`src/rtl/adc2dac_align.sv`:
```
// adc2dac_align: per-channel delay line (circular buffer), any-to-any channel routing and
//   output mode (pass/zero/ramp/hold) on the ADC->DAC loopback path, 250 MHz domain.
// Latency: out_valid is in_valid delayed by exactly 2 cycles. No backpressure: every beat is accepted.
// Ports: clk_250m/rst_250m_n clock and async active-low reset; in_valid/in_data input beats
//   (channel c at [c*W +: W]); cfg_load/cfg_delay/cfg_sel/cfg_mode config latch pulse and fields;
//   out_valid/out_data registered DAC beats; cfg_err sticky flag for an out-of-range route select.
module adc2dac_align #(
  parameter int NCH   = 8,
  parameter int W     = 16,
  parameter int DEPTH = 16,
  parameter int DW    = 4,
  parameter int SW    = 3
) (
  input  logic              clk_250m,
  input  logic              rst_250m_n,
  input  logic              in_valid,
  input  logic [NCH*W-1:0]  in_data,
  input  logic              cfg_load,
  input  logic [NCH*DW-1:0] cfg_delay,
  input  logic [NCH*SW-1:0] cfg_sel,
  input  logic [1:0]        cfg_mode,
  output logic              out_valid,
  output logic [NCH*W-1:0]  out_data,
  output logic              cfg_err
);

  localparam logic [1:0] MODE_PASS = 2'd0;
  localparam logic [1:0] MODE_ZERO = 2'd1;
  localparam logic [1:0] MODE_RAMP = 2'd2;
  localparam logic [1:0] MODE_HOLD = 2'd3;

  // Active configuration
  logic [DW-1:0]    r_delay [NCH];
  logic [SW-1:0]    r_sel   [NCH];
  logic [1:0]       r_mode;

  // Delay line state
  logic [W-1:0]     r_buf   [NCH][DEPTH];
  logic [DW-1:0]    r_wr_ptr;
  logic [DW-1:0]    r_fill  [NCH];
  logic [W-1:0]     r_ramp;

  // Pipeline: stage 1 holds the computed beat, stage 2 is the output register
  logic             r_s1_vld;
  logic             r_s1_hold;
  logic [NCH*W-1:0] r_s1_dat;
  logic             r_out_vld;
  logic [NCH*W-1:0] r_out_dat;
  logic             r_cfg_err;

  logic [DW-1:0]    w_rd_addr [NCH];
  logic [W-1:0]     w_dly     [NCH];
  // Padded to the full select range so the route mux index is always in bounds
  logic [W-1:0]     w_dly_x   [2**SW];
  logic [NCH*W-1:0] w_moded;
  logic [SW-1:0]    w_new_sel [NCH];
  logic             w_sel_bad;

  always_comb begin
    for (int c = 0; c < NCH; c++) begin
      // Natural DW-bit wrap gives the mod-DEPTH read address
      w_rd_addr[c] = r_wr_ptr - r_delay[c];
      if (r_fill[c] < r_delay[c]) begin
        w_dly[c] = '0;                         // not enough history yet
      end else if (r_delay[c] == '0) begin
        w_dly[c] = in_data[c*W +: W];          // slot at wr_ptr is being written this beat
      end else begin
        w_dly[c] = r_buf[c][w_rd_addr[c]];
      end
    end
    for (int s = 0; s < 2**SW; s++) w_dly_x[s] = '0;
    for (int c = 0; c < NCH; c++) w_dly_x[c] = w_dly[c];

    w_moded = '0;
    case (r_mode)
      MODE_PASS: for (int o = 0; o < NCH; o++) w_moded[o*W +: W] = w_dly_x[r_sel[o]];
      MODE_RAMP: for (int o = 0; o < NCH; o++) w_moded[o*W +: W] = r_ramp + W'(o);
      default:   w_moded = '0;                 // zero; hold ignores stage-1 data
    endcase
  end

  // Out-of-range selects are redirected to channel 0 and flagged
  always_comb begin
    w_sel_bad = 1'b0;
    for (int o = 0; o < NCH; o++) begin
      if ({{(32-SW){1'b0}}, cfg_sel[o*SW +: SW]} >= NCH) begin
        w_new_sel[o] = '0;
        w_sel_bad    = 1'b1;
      end else begin
        w_new_sel[o] = cfg_sel[o*SW +: SW];
      end
    end
  end

  // Sample storage needs no reset: fill counters mask anything written before reset
  always_ff @(posedge clk_250m) begin
    if (in_valid) begin
      for (int c = 0; c < NCH; c++) r_buf[c][r_wr_ptr] <= in_data[c*W +: W];
    end
  end

  always_ff @(posedge clk_250m or negedge rst_250m_n) begin
    if (!rst_250m_n) begin
      for (int c = 0; c < NCH; c++) begin
        r_delay[c] <= '0;
        r_sel[c]   <= SW'(c);
        r_fill[c]  <= '0;
      end
      r_mode    <= MODE_PASS;
      r_wr_ptr  <= '0;
      r_ramp    <= '0;
      r_s1_vld  <= 1'b0;
      r_s1_hold <= 1'b0;
      r_s1_dat  <= '0;
      r_out_vld <= 1'b0;
      r_out_dat <= '0;
      r_cfg_err <= 1'b0;
    end else begin
      if (in_valid) begin
        r_wr_ptr <= r_wr_ptr + 1'b1;
        r_ramp   <= r_ramp + 1'b1;
        for (int c = 0; c < NCH; c++) begin
          if (r_fill[c] != DW'(DEPTH-1)) r_fill[c] <= r_fill[c] + 1'b1;
        end
      end

      // A beat in the same cycle as cfg_load has already used the old config;
      // the new one applies from the next beat, so loads here override the beat updates.
      if (cfg_load) begin
        for (int c = 0; c < NCH; c++) begin
          r_delay[c] <= cfg_delay[c*DW +: DW];
          if (cfg_delay[c*DW +: DW] != r_delay[c]) r_fill[c] <= '0;
          r_sel[c] <= w_new_sel[c];
        end
        r_mode <= cfg_mode;
        if (cfg_mode == MODE_RAMP) r_ramp <= '0;
        if (w_sel_bad) r_cfg_err <= 1'b1;
      end

      r_s1_vld <= in_valid;
      if (in_valid) begin
        r_s1_dat  <= w_moded;
        r_s1_hold <= (r_mode == MODE_HOLD);
      end

      r_out_vld <= r_s1_vld;
      if (r_s1_vld && !r_s1_hold) r_out_dat <= r_s1_dat;
    end
  end

  assign out_valid = r_out_vld;
  assign out_data  = r_out_dat;
  assign cfg_err   = r_cfg_err;

endmodule
```
`config.mk`:
```
export PLATFORM = ihp-sg13g2
export DESIGN_NAME = adc2dac_align
export DESIGN_NICKNAME = d
export VERILOG_FILES = /design/src/rtl/adc2dac_align.sv
export SDC_FILE = /design/constraint.sdc
export NUM_CORES = 2
export LEC_CHECK = 0
export BUFFER_PORTS_ARGS = -buffer_cell sg13g2_buf_4
export CAP_MARGIN = 10
export CORE_MARGIN = 25
export CORE_UTILIZATION = 60
export CTS_BUF_LIST = sg13g2_buf_2 sg13g2_buf_4 sg13g2_buf_8
export CTS_CLUSTER_SIZE = 8
export DETAILED_ROUTE_END_ITERATION = 6
export GPL_ROUTABILITY_DRIVEN = 0
export HOLD_SLACK_MARGIN = 0.06
export PLACE_DENSITY = 0.83
export SYNTH_ARGS = -nofsm -noshare
export SYNTH_HDL_FRONTEND = slang
export SYNTH_SLANG_ARGS = --single-unit
```
`constraint.sdc`:
```
create_clock -name clk_250m -period 4.4 [get_ports clk_250m]
set_clock_uncertainty 0.1 [all_clocks]
set_input_delay 1.32 -clock clk_250m [delete_from_list [all_inputs] [get_ports clk_250m]]
set_output_delay 1.32 -clock clk_250m [all_outputs]
set_load 0.05 [all_outputs]
```
`ihp-sg13g2_excerpts/config.mk`:
```
# Excerpt of ihp-sg13g2/config.mk
# The design's config.mk overrides what is set with ?=.
export DONT_USE_CELLS += \
sg13g2_lgcp_1 \
sg13g2_sighold \
sg13g2_slgcp_1 \
sg13g2_dfrbp_2
export MIN_ROUTING_LAYER    ?= Metal2
export MAX_ROUTING_LAYER    ?= Metal5
```
`ihp-sg13g2_excerpts/tech.lef`:
```
# Excerpt of ihp-sg13g2/lef/sg13g2_tech.lef
LAYER Metal2
  TYPE ROUTING ;
  DIRECTION VERTICAL ;
  PITCH 0.48 ;
  WIDTH 0.20 ;
END Metal2
LAYER Metal3
  TYPE ROUTING ;
  DIRECTION HORIZONTAL ;
  PITCH 0.42 ;
  WIDTH 0.20 ;
END Metal3
LAYER Metal4
  TYPE ROUTING ;
  DIRECTION VERTICAL ;
  PITCH 0.48 ;
  WIDTH 0.20 ;
END Metal4
LAYER Metal5
  TYPE ROUTING ;
  DIRECTION HORIZONTAL ;
  PITCH 0.42 ;
  WIDTH 0.20 ;
END Metal5
# Excerpt of ihp-sg13g2/lef/sg13g2_stdcell.lef
SITE CoreSite
  CLASS CORE ;
  SIZE 0.48 BY 3.78 ;
END CoreSite
```
`ihp-sg13g2_excerpts/setRC.tcl`:
```
# Excerpt of ihp-sg13g2/setRC.tcl
# kohm/um and pF/um, for estimates until the routed wires are extracted.
set_layer_rc -layer Metal2 -resistance 2.53519E-03 -capacitance 1.69121E-04
set_layer_rc -layer Metal3 -resistance 1.54329E-03 -capacitance 1.82832E-04
set_layer_rc -layer Metal4 -resistance 6.31424E-04 -capacitance 1.66454E-04
set_layer_rc -layer Metal5 -resistance 6.84051E-04 -capacitance 8.57431E-05
set_wire_rc -signal -resistance 2.07259E-03 -capacitance 1.73072E-04
set_wire_rc -clock -resistance 2.48603E-03 -capacitance 1.44812E-04
```
`ihp-sg13g2_excerpts/cells.lib`:
```
/* An excerpt, not the whole library; the values are those that the flow read. It holds, for a
   selection of cell families, the type with the most instances after synthesis. It also covers part
   of the worst setup path after synthesis. Delay tables are given for some arcs of that path, cut
   to the rows and columns near its slews and loads. Of an arc's conditions, only those that set its
   delay on the path are kept. The other tables are samples, cut to their first index points.
   Everything else is left out. */
/* ihp-sg13g2/lib/sg13g2_stdcell_typ_1p20V_25C.lib */
library (sg13g2_stdcell_typ_1p20V_25C) {
  delay_model : table_lookup;
  capacitive_load_unit (1,pf);
  leakage_power_unit : "1pW";
  time_unit : "1ns";
  voltage_unit : "1V";
  nom_temperature : 25;
  nom_voltage : 1.2;
  operating_conditions (sg13g2_stdcell_typ_1p20V_25C) {
    process : 1;
    temperature : 25;
    voltage : 1.2;
  }
  lu_table_template (TIMING_DELAY_7x7ds1) {
    variable_1 : input_net_transition;
    variable_2 : total_output_net_capacitance;
  }
  power_lut_template (passive_POWER_7x1ds1) {
    variable_1 : input_transition_time;
  }
  cell (sg13g2_buf_1) {
    area : 7.2576;
    cell_leakage_power : 110.317;
    pin (X) {
      direction : "output";
      function : "A";
      max_capacitance : 0.3;
      timing () {
        related_pin : "A";
        timing_sense : positive_unate;
        timing_type : combinational;
        cell_fall (TIMING_DELAY_7x7ds1) {
          index_1 ("0.0186, 0.0966");
          index_2 ("0.001, 0.0234, 0.039");
          values ( \
            "0.0526983, 0.107891, 0.142774", \
            "0.0854813, 0.142136, 0.177085" \
          );
        }
      }
    }
    pin (A) {
      direction : "input";
      capacitance : 0.00226339;
      rise_capacitance : 0.00229273;
      fall_capacitance : 0.00223405;
    }
  }
  cell (sg13g2_dfrbpq_1) {
    area : 48.9888;
    cell_leakage_power : 510.516;
    pin (Q) {
      direction : "output";
      function : "IQ";
      max_capacitance : 0.3;
    }
    pin (CLK) {
      direction : "input";
      capacitance : 0.00276968;
      rise_capacitance : 0.00296935;
      fall_capacitance : 0.00253673;
      internal_power () {
        rise_power (passive_POWER_7x1ds1) {
          index_1 ("0.0186, 0.0966");
          values ( \
            "0.0110468, 0.0106605" \
          );
        }
      }
    }
    pin (D) {
      direction : "input";
      capacitance : 0.00141962;
      rise_capacitance : 0.00140953;
      fall_capacitance : 0.00142972;
    }
    pin (RESET_B) {
      direction : "input";
      capacitance : 0.00508666;
      rise_capacitance : 0.00509659;
      fall_capacitance : 0.00507838;
    }
    ff (IQ,IQN) {
      clear : "RESET_B'";
      clocked_on : "CLK";
      next_state : "D";
    }
  }
  cell (sg13g2_mux2_1) {
    area : 18.144;
    cell_leakage_power : 246.339;
    pin (X) {
      direction : "output";
      function : "(!S*A0)+(S*A1)";
      max_capacitance : 0.3;
      timing () {
        related_pin : "S";
        timing_sense : negative_unate;
        timing_type : combinational;
        when : "(A0 * !A1)";
        cell_fall (TIMING_DELAY_7x7ds1) {
          index_1 ("0.174, 0.3294");
          index_2 ("0.001, 0.0234, 0.039");
          values ( \
            "0.193266, 0.259153, 0.295551", \
            "0.223782, 0.289763, 0.326061" \
          );
        }
      }
    }
    pin (A0) {
      direction : "input";
      capacitance : 0.00278055;
      rise_capacitance : 0.00282301;
      fall_capacitance : 0.00273808;
    }
    pin (A1) {
      direction : "input";
      capacitance : 0.00288461;
      rise_capacitance : 0.0029269;
      fall_capacitance : 0.00284232;
    }
    pin (S) {
      direction : "input";
      capacitance : 0.00505031;
      rise_capacitance : 0.00509659;
      fall_capacitance : 0.00500403;
    }
  }
  cell (sg13g2_nand2_1) {
    area : 7.2576;
    cell_leakage_power : 81.2456;
    pin (Y) {
      direction : "output";
      function : "!(A*B)";
      max_capacitance : 0.3;
    }
    pin (A) {
      direction : "input";
      capacitance : 0.00288593;
      rise_capacitance : 0.00292764;
      fall_capacitance : 0.00284422;
    }
    pin (B) {
      direction : "input";
      capacitance : 0.00297812;
      rise_capacitance : 0.00309603;
      fall_capacitance : 0.0028602;
    }
  }
  cell (sg13g2_nor3_1) {
    area : 9.072;
    pin (Y) {
      direction : "output";
      function : "!(A+B+C)";
      max_capacitance : 0.3;
      timing () {
        related_pin : "C";
        timing_sense : negative_unate;
        timing_type : combinational;
        cell_rise (TIMING_DELAY_7x7ds1) {
          index_1 ("0.0186, 0.0966");
          index_2 ("0.001, 0.0234");
          values ( \
            "0.05497, 0.255903", \
            "0.079928, 0.28532" \
          );
        }
      }
    }
    pin (A) {
      direction : "input";
      capacitance : 0.00301098;
      rise_capacitance : 0.00297013;
      fall_capacitance : 0.00305182;
    }
    pin (B) {
      direction : "input";
      capacitance : 0.00302226;
      rise_capacitance : 0.00301265;
      fall_capacitance : 0.00303188;
    }
    pin (C) {
      direction : "input";
      capacitance : 0.00289876;
      rise_capacitance : 0.00297618;
      fall_capacitance : 0.00282134;
    }
  }
  cell (sg13g2_or2_1) {
    area : 9.072;
    pin (X) {
      direction : "output";
      function : "(A+B)";
      max_capacitance : 0.3;
      timing () {
        related_pin : "B";
        timing_sense : positive_unate;
        timing_type : combinational;
        cell_fall (TIMING_DELAY_7x7ds1) {
          index_1 ("0.0186, 0.0966, 0.174");
          index_2 ("0.001, 0.0234, 0.039");
          values ( \
            "0.0860163, 0.150795, 0.186651", \
            "0.117977, 0.183621, 0.219802", \
            "0.140645, 0.207804, 0.244218" \
          );
        }
      }
    }
    pin (A) {
      direction : "input";
      capacitance : 0.00246875;
      rise_capacitance : 0.0024593;
      fall_capacitance : 0.00247819;
    }
    pin (B) {
      direction : "input";
      capacitance : 0.00229712;
      rise_capacitance : 0.00234896;
      fall_capacitance : 0.00224527;
    }
  }
}
```
[Word level (Yosys, flattened, before mapping)]
Memory sizes are Yosys's and may differ from the RTL's.
Cells that the tools add are included.
Word-level totals
  bits in registers: 369
  output and inout bits: 130
  memory bits (writable): 2048
  memories: 1
Memory list
  r_buf: words 8, width 256, read ports 8, clocked after Yosys merged registers in 0, wr ports 8, line 38  | logic [W-1:0] r_buf [NCH][DEPTH];
Cells by class
  magnitude comparators: 26
  equality and inequality tests: 19
  muxes and demuxes: 90
  reduce and logical (&&, ||, !) cells: 12
  bitwise logic cells: 17
  add/subtract/negate cells: 24
Operators by type and width (count)
  $mux W16: 52
  $bmux W16 S4: 8
  $bmux W16 S3: 8
  $mux W256: 1
  $pmux W128 S2: 1
  $add A16 B3 Y16 const B: 4
  $demux W16 S4: 1
  $mux W32: 2
  $mux W4: 16
  $ge A5 B5 Y1 const B: 9
  $not A4 Y5: 9
  $add A4 B1 Y4 const B: 9
  $add A16 B2 Y16 const B: 2
  $ge A4 B4 Y1 const B: 8
  $logic_not A4 Y1: 8
  $lt A4 B4 Y1: 8
  $ne A4 B4 Y1: 8
  $ne A4 B4 Y1 const B: 8
  $not A3 Y4: 8
  $sub A4 B4 Y4: 8
  $add A16 B1 Y16 const B: 1
  $eq A2 B2 Y1 const B: 3
  $lt A5 B1 Y1 const B: 1
  $logic_and A1 B1 Y1: 2
  other kinds (3): 3

[Longest topological paths before layout]
  depth after elaboration: 11
  gate-level depth with buffers: 18
  mapped depth without buffers: 10

[Least setup slack after synthesis]
Ideal clock, no wire load.
  path type: input -> register
  start: in in_valid
  end: mem r_buf[0][952] in the netlist's numbering
  stages on the path: 9
  arrival: 2438 ps
  slack: 1740 ps
  setup time: 122 ps
  path through: buf_1 > nand2_1 > or2_1 > buf_1 > nor3_1 > buf_1 > buf_2 > buf_1 > mux2_1
RTL lines
  start, declared: line 16  | input logic in_valid,
  end, declared: line 38

[Final worst setup path]
  start: reg r_wr_ptr[0]
  end: reg r_s1_dat[75]
On the way
  cells in the longest elaborated chain, start to end: 11
Ends and longest elaborated chain
  start, declared: line 39  | logic [DW-1:0] r_wr_ptr;
  start signal, assigned: line 120  | r_wr_ptr <= r_wr_ptr + 1'b1;
  $sub A4 B4 Y4: line 62  | w_rd_addr[c] = r_wr_ptr - r_delay[c];
  $not A4 Y5 (not written as such): line 68  | w_dly[c] = r_buf[c][w_rd_addr[c]];
  $bmux W16 S4: line 68
  $mux W16 (not written as such) (2 in a row): line 68
  $mux W16: line 65  | end else if (r_delay[c] == '0) begin
  $mux W16: line 63  | if (r_fill[c] < r_delay[c]) begin
  $bmux W16 S3 *: line 76  | MODE_PASS: for (int o = 0; o < NCH; o++) w_moded[o*W +: W] = w_dly_x[r_sel[o]];
  $mux W16 (not written as such) * (2 in a row): line 76
  $pmux W128 S2 *: line 75  | case (r_mode)
  end signal, assigned: line 142  | r_s1_dat <= w_moded;
  end, declared: line 46  | logic [NCH*W-1:0] r_s1_dat;
Every way passes the cells marked *; elsewhere a longest branch is shown, timed or not. The select of a mux whose other input is x is not followed.
A chain may end at the register's enable or synchronous reset.

[Use of the excerpt's cells after synthesis]
Cells by type
  mux2_1: count 2551, area 46285.3 sq um
  dfrbpq_1: count 2417, area 118405.9 sq um
  buf_1: count 700, area 5080.3 sq um
  nand2_1: count 480, area 3483.6 sq um
  nor3_1: count 63, area 571.5 sq um
  or2_1: count 26, area 235.9 sq um
  other types (36): count 3895, area 53787.6 sq um
  total: count 10132, area 227850.2 sq um

[Slew, load and delay along the worst setup path after synthesis]
Ideal clock, no wire load.
Launch
  path type: input -> register
  input arrival: 1.3200 ns
Arc by arc
  buf_1: pins A to X, transitions rise to rise, slew at the input 0.0000 ns, load capacitance 0.0169 pF, arc delay 0.0882 ns
  nand2_1: pins B to Y, transitions rise to fall, slew at the input 0.0775 ns, load capacitance 0.0054 pF, arc delay 0.0738 ns
  or2_1: pins B to X, transitions fall to fall, slew at the input 0.0487 ns, load capacitance 0.0022 pF, arc delay 0.1019 ns
  buf_1: pins A to X, transitions fall to fall, slew at the input 0.0263 ns, load capacitance 0.0145 pF, arc delay 0.0893 ns
  nor3_1: pins C to Y, transitions fall to rise, slew at the input 0.0540 ns, load capacitance 0.0023 pF, arc delay 0.0780 ns
  buf_1: pins A to X, transitions rise to rise, slew at the input 0.0742 ns, load capacitance 0.0141 pF, arc delay 0.1121 ns
  buf_2: pins A to X, transitions rise to rise, slew at the input 0.0680 ns, load capacitance 0.0462 pF, arc delay 0.1496 ns
  buf_1: pins A to X, transitions rise to rise, slew at the input 0.1031 ns, load capacitance 0.0494 pF, arc delay 0.2236 ns
  mux2_1: pins S to X, transitions rise to fall, slew at the input 0.2087 ns, load capacitance 0.0014 pF, arc delay 0.2014 ns
At the end point
  arrival: 2.4379 ns
  required time: 4.1779 ns
  slack: 1.7400 ns

==> flow_metrics.py <==
metrics = {
    "run_status": {
        "outcome": "complete, but fails checks",
        "violations": "DRC, fanout limit",
    },
    "detailed_routing": {
        "wire_per_inst_um": 45.0,
        "metal3_length_mm": 246,
        "wl_metal4_mm": 65.9,
        "routed_wirelength_mm": 585,
        "vias": 95065,
        "drt_iter0_drc": 11004,
        "first_pass_iters": 7,
        "drc_errors": 208,
        "metal2Wirelength_mm": 255,
        "viasPerCell": 7.31,
        "ant_nets": 0,
    },
    "timing": {
        "fmax_mhz": 233,
        "rsz0062_at_grt": "no",
        "fin_setup_tns_ns": 0,
        "drv_fanout": 1,
        "final_period_minus_worst_setup_slack_ns": 4.29,
        "finalSetupViolations": 0,
        "drv_slew": 0,
        "period_share_pct": 97.6,
        "hold_viol_final": 0,
        "worstMarginPinSlew_ns": 1.03,
        "relSlewSlack_pct": 58.8,
    },
    "yosys": {
        "synth-seq-cells": 2417,
        "synthCells": 10132,
        "synth.area.top_cells": "dfrbpq_1 (52%), mux2_1 (20%), mux4_1 (7.2%)",
        "seq_area_frac_synth_pct": 52.0,
        "yosys-top-cells-count": "mux2_1 (2551), dfrbpq_1 (2417), buf_1 (700), nand2_1 (480), a22oi_1 (440)",
        "syn_area_um2": 228000,
        "yosysTopAreaCell": "dfrbpq_1",
        "syn_area_per_cell_um2": 22.5,
        "synth_most_common_cell": "mux2_1",
        "synth_top_cell_area_share_pct": 52.0,
        "yosys_warnings": 1,
        "ys.flop_type": "dfrbpq_1",
        "ys_types": 42,
    },
    "power": {
        "power.leakage_nw": 9430,
        "ir_worst_vdd_mv": 6.67,
        "powerDensity_nw_per_um2": 349,
        "power_w": 0.0888,
    },
    "global_route": {
        "overflow": 0,
        "grt.total_usage_pct": 16.3,
        "grt_max_degree": 17,
        "grt_pass1_vias": 94625,
        "grt_pass1_wl_mm": 821,
        "antenna_found_initial": 3,
    },
    "cells_and_area": {
        "nets": 13177,
        "final.fill_count": 16092,
        "drive_gt1_share_pct": 6.97,
        "area_growth_pct": 11.6,
        "n_antenna_cell": 0,
    },
    "cts": {
        "post-cts-setup-buffers": 0,
        "cts_buffer_depth": 4,
        "cts.clk_slew.worst_paths_ns": 0.03,
        "h-tree-depth": 6,
        "cts_hold_buf": 0,
        "numCtsBuffers": 384,
        "clk_latency_ns": 0.60,
        "post_cts_resize_count": 0,
        "clock_sinks": 2417,
        "cts_tree": "built",
        "cts_root_buf": "buf_8",
    },
    "die": {
        "die_y_um": 666,
        "core_area_um2": 377000,
        "tapCellCount": 0,
        "design.die.area_um2": 444000,
        "initial_utilization_pct": 60.5,
        "rows": 162,
        "die_width_um": 666,
        "io_pins": 320,
    },
    "setup_path": {
        "r2r_cells": 15,
        "critical_path_class": "flop to flop",
        "startpoint": "r_wr_ptr[0]$_DFFE_PN0P_",
        "path_max_fanout": 8,
        "cp.arrival_ns": 4.67,
        "cp_data_required_time_ns": 4.78,
        "r2r_slack_ns": 0.11,
        "cp-start-kind": "flop",
        "reg2reg_from": "r_wr_ptr[0]$_DFFE_PN0P_",
        "rr_endpoint": "r_s1_dat[75]$_DFFE_PN0P_",
        "endpoint": "r_s1_dat[75]$_DFFE_PN0P_",
        "end_kind": "flop",
    },
    "place": {
        "io_buffers": 318,
        "hpwlAfterDp_mm": 451,
    },
    "flow_run": {
        "drv_cap": 0,
    },
    "worst_hold_path": {
        "hold_path.class": "flop to flop",
    },
}
how the worst min path moves through the flow:
stage	from	to	slack [ns]	depth (start not counted)
after floorplan	r_s1_vld$_DFF_PN0_	out_valid$_DFF_PN0_	0.09	0
after global placement	r_s1_vld$_DFF_PN0_	out_valid$_DFF_PN0_	0.10	0
after detailed placement	r_s1_vld$_DFF_PN0_	out_valid$_DFF_PN0_	0.10	0
after CTS	r_s1_vld$_DFF_PN0_	out_valid$_DFF_PN0_	0.11	0
after global routing	r_s1_vld$_DFF_PN0_	out_valid$_DFF_PN0_	0.12	0
final	r_s1_vld$_DFF_PN0_	out_valid$_DFF_PN0_	0.11	0
layer usage:
metal	share of wire, %	vias up	GRT usage (%)
Metal4	11	1623	3.97
Metal1	-	42772	-
Metal3	42	6264	25.5
Metal2	44	44406	35.6
Metal5	3.2	-	1.14
cell families (layout without fill, tap and decap cells):
kind of cell | Yosys count | after routing | share of synthesized area (%)
muxes | 2980 | 2980 | 27.5
other | 2 | 2049 | 0.00637
xor gates and xnor gates | 200 | 200 | 1.27
AOI/OAI and AO/OA | 1342 | 1342 | 6.34
buffers and inverters | 1452 | 2279 | 6.21
DFF | 2417 | 2417 | 52.0
and+or+nand+nor | 1739 | 1739 | 6.71
report_power, final:
part | internal [W] | switching [W]
clock network | 0.00674 | 0.00561
logic | 0.0158 | 0.0140
registers | 0.0427 | 0.00391
cells in the final DEF (no fill, tap or decap), types with 260 or more instances in the layout:
master,count
mux2_1,2551
a22oi_1,440
a21oi_1,260
buf_4,338
mux4_1,429
buf_1,1319
nand2_1,480
o21ai_1,345
buf_8,412
nand3_1,263
tiehi,2048
nor2_1,276
dfrbpq_1,2417
layout make-up:
class | count | area, um^2 | area share (%)
inverter | 99 | 543 | 0.213
tie | 2049 | 14900 | 5.85
clock buffer | 402 | 9480 | 3.73
clock inverter | 3 | 18.1 | 0.00713
timing repair buffer | 1775 | 15700 | 6.17
sequential | 2417 | 118000 | 46.6
multi-input combinational | 6261 | 95300 | 37.5
through the flow:
| step | std cells | instance area (um^2) | setup slack, ns | util, % | hold WS, ns |
|---|---|---|---|---|---|
| finish | 13006 | 254000 | 0.105 | 67.5 | 0.112 |
| global route | 13006 | 254000 | 0.144 | 67.5 | 0.121 |
| CTS | 13006 | 254000 | 0.347 | 67.5 | 0.113 |
| detailed placement | 12601 | 245000 | 0.350 | 65.0 | 0.105 |
| global placement | 12601 | 245000 | 0.367 | 65.0 | 0.103 |
| floorplan | 12179 | 243000 | 1.74 | - | 0.0931 |
flip-flops by register name, indices dropped and copies added, names as in the netlist, 2 cells and up:
register,flops
out_data,128
r_buf,2048
r_delay,32
r_fill,32
r_mode,2
r_ramp,16
r_s1_dat,128
r_sel,24
r_wr_ptr,4
worst max-delay path, cell delays in order (launching register included):
cell and delay, ns:
dfrbpq_1 0.26, buf_1 0.26, nor2b_2 0.24, nand3_1 0.32
nand3_1 0.28, buf_1 0.26, buf_1 0.23, buf_1 0.20
buf_1 0.21, nand3_1 0.12, nand3_1 0.06, nand4_1 0.59
and2_1 0.41, mux4_1 0.26, a221oi_1 0.22, or2_1 0.13
No activity file was read; power rests on OpenSTA's default activity.
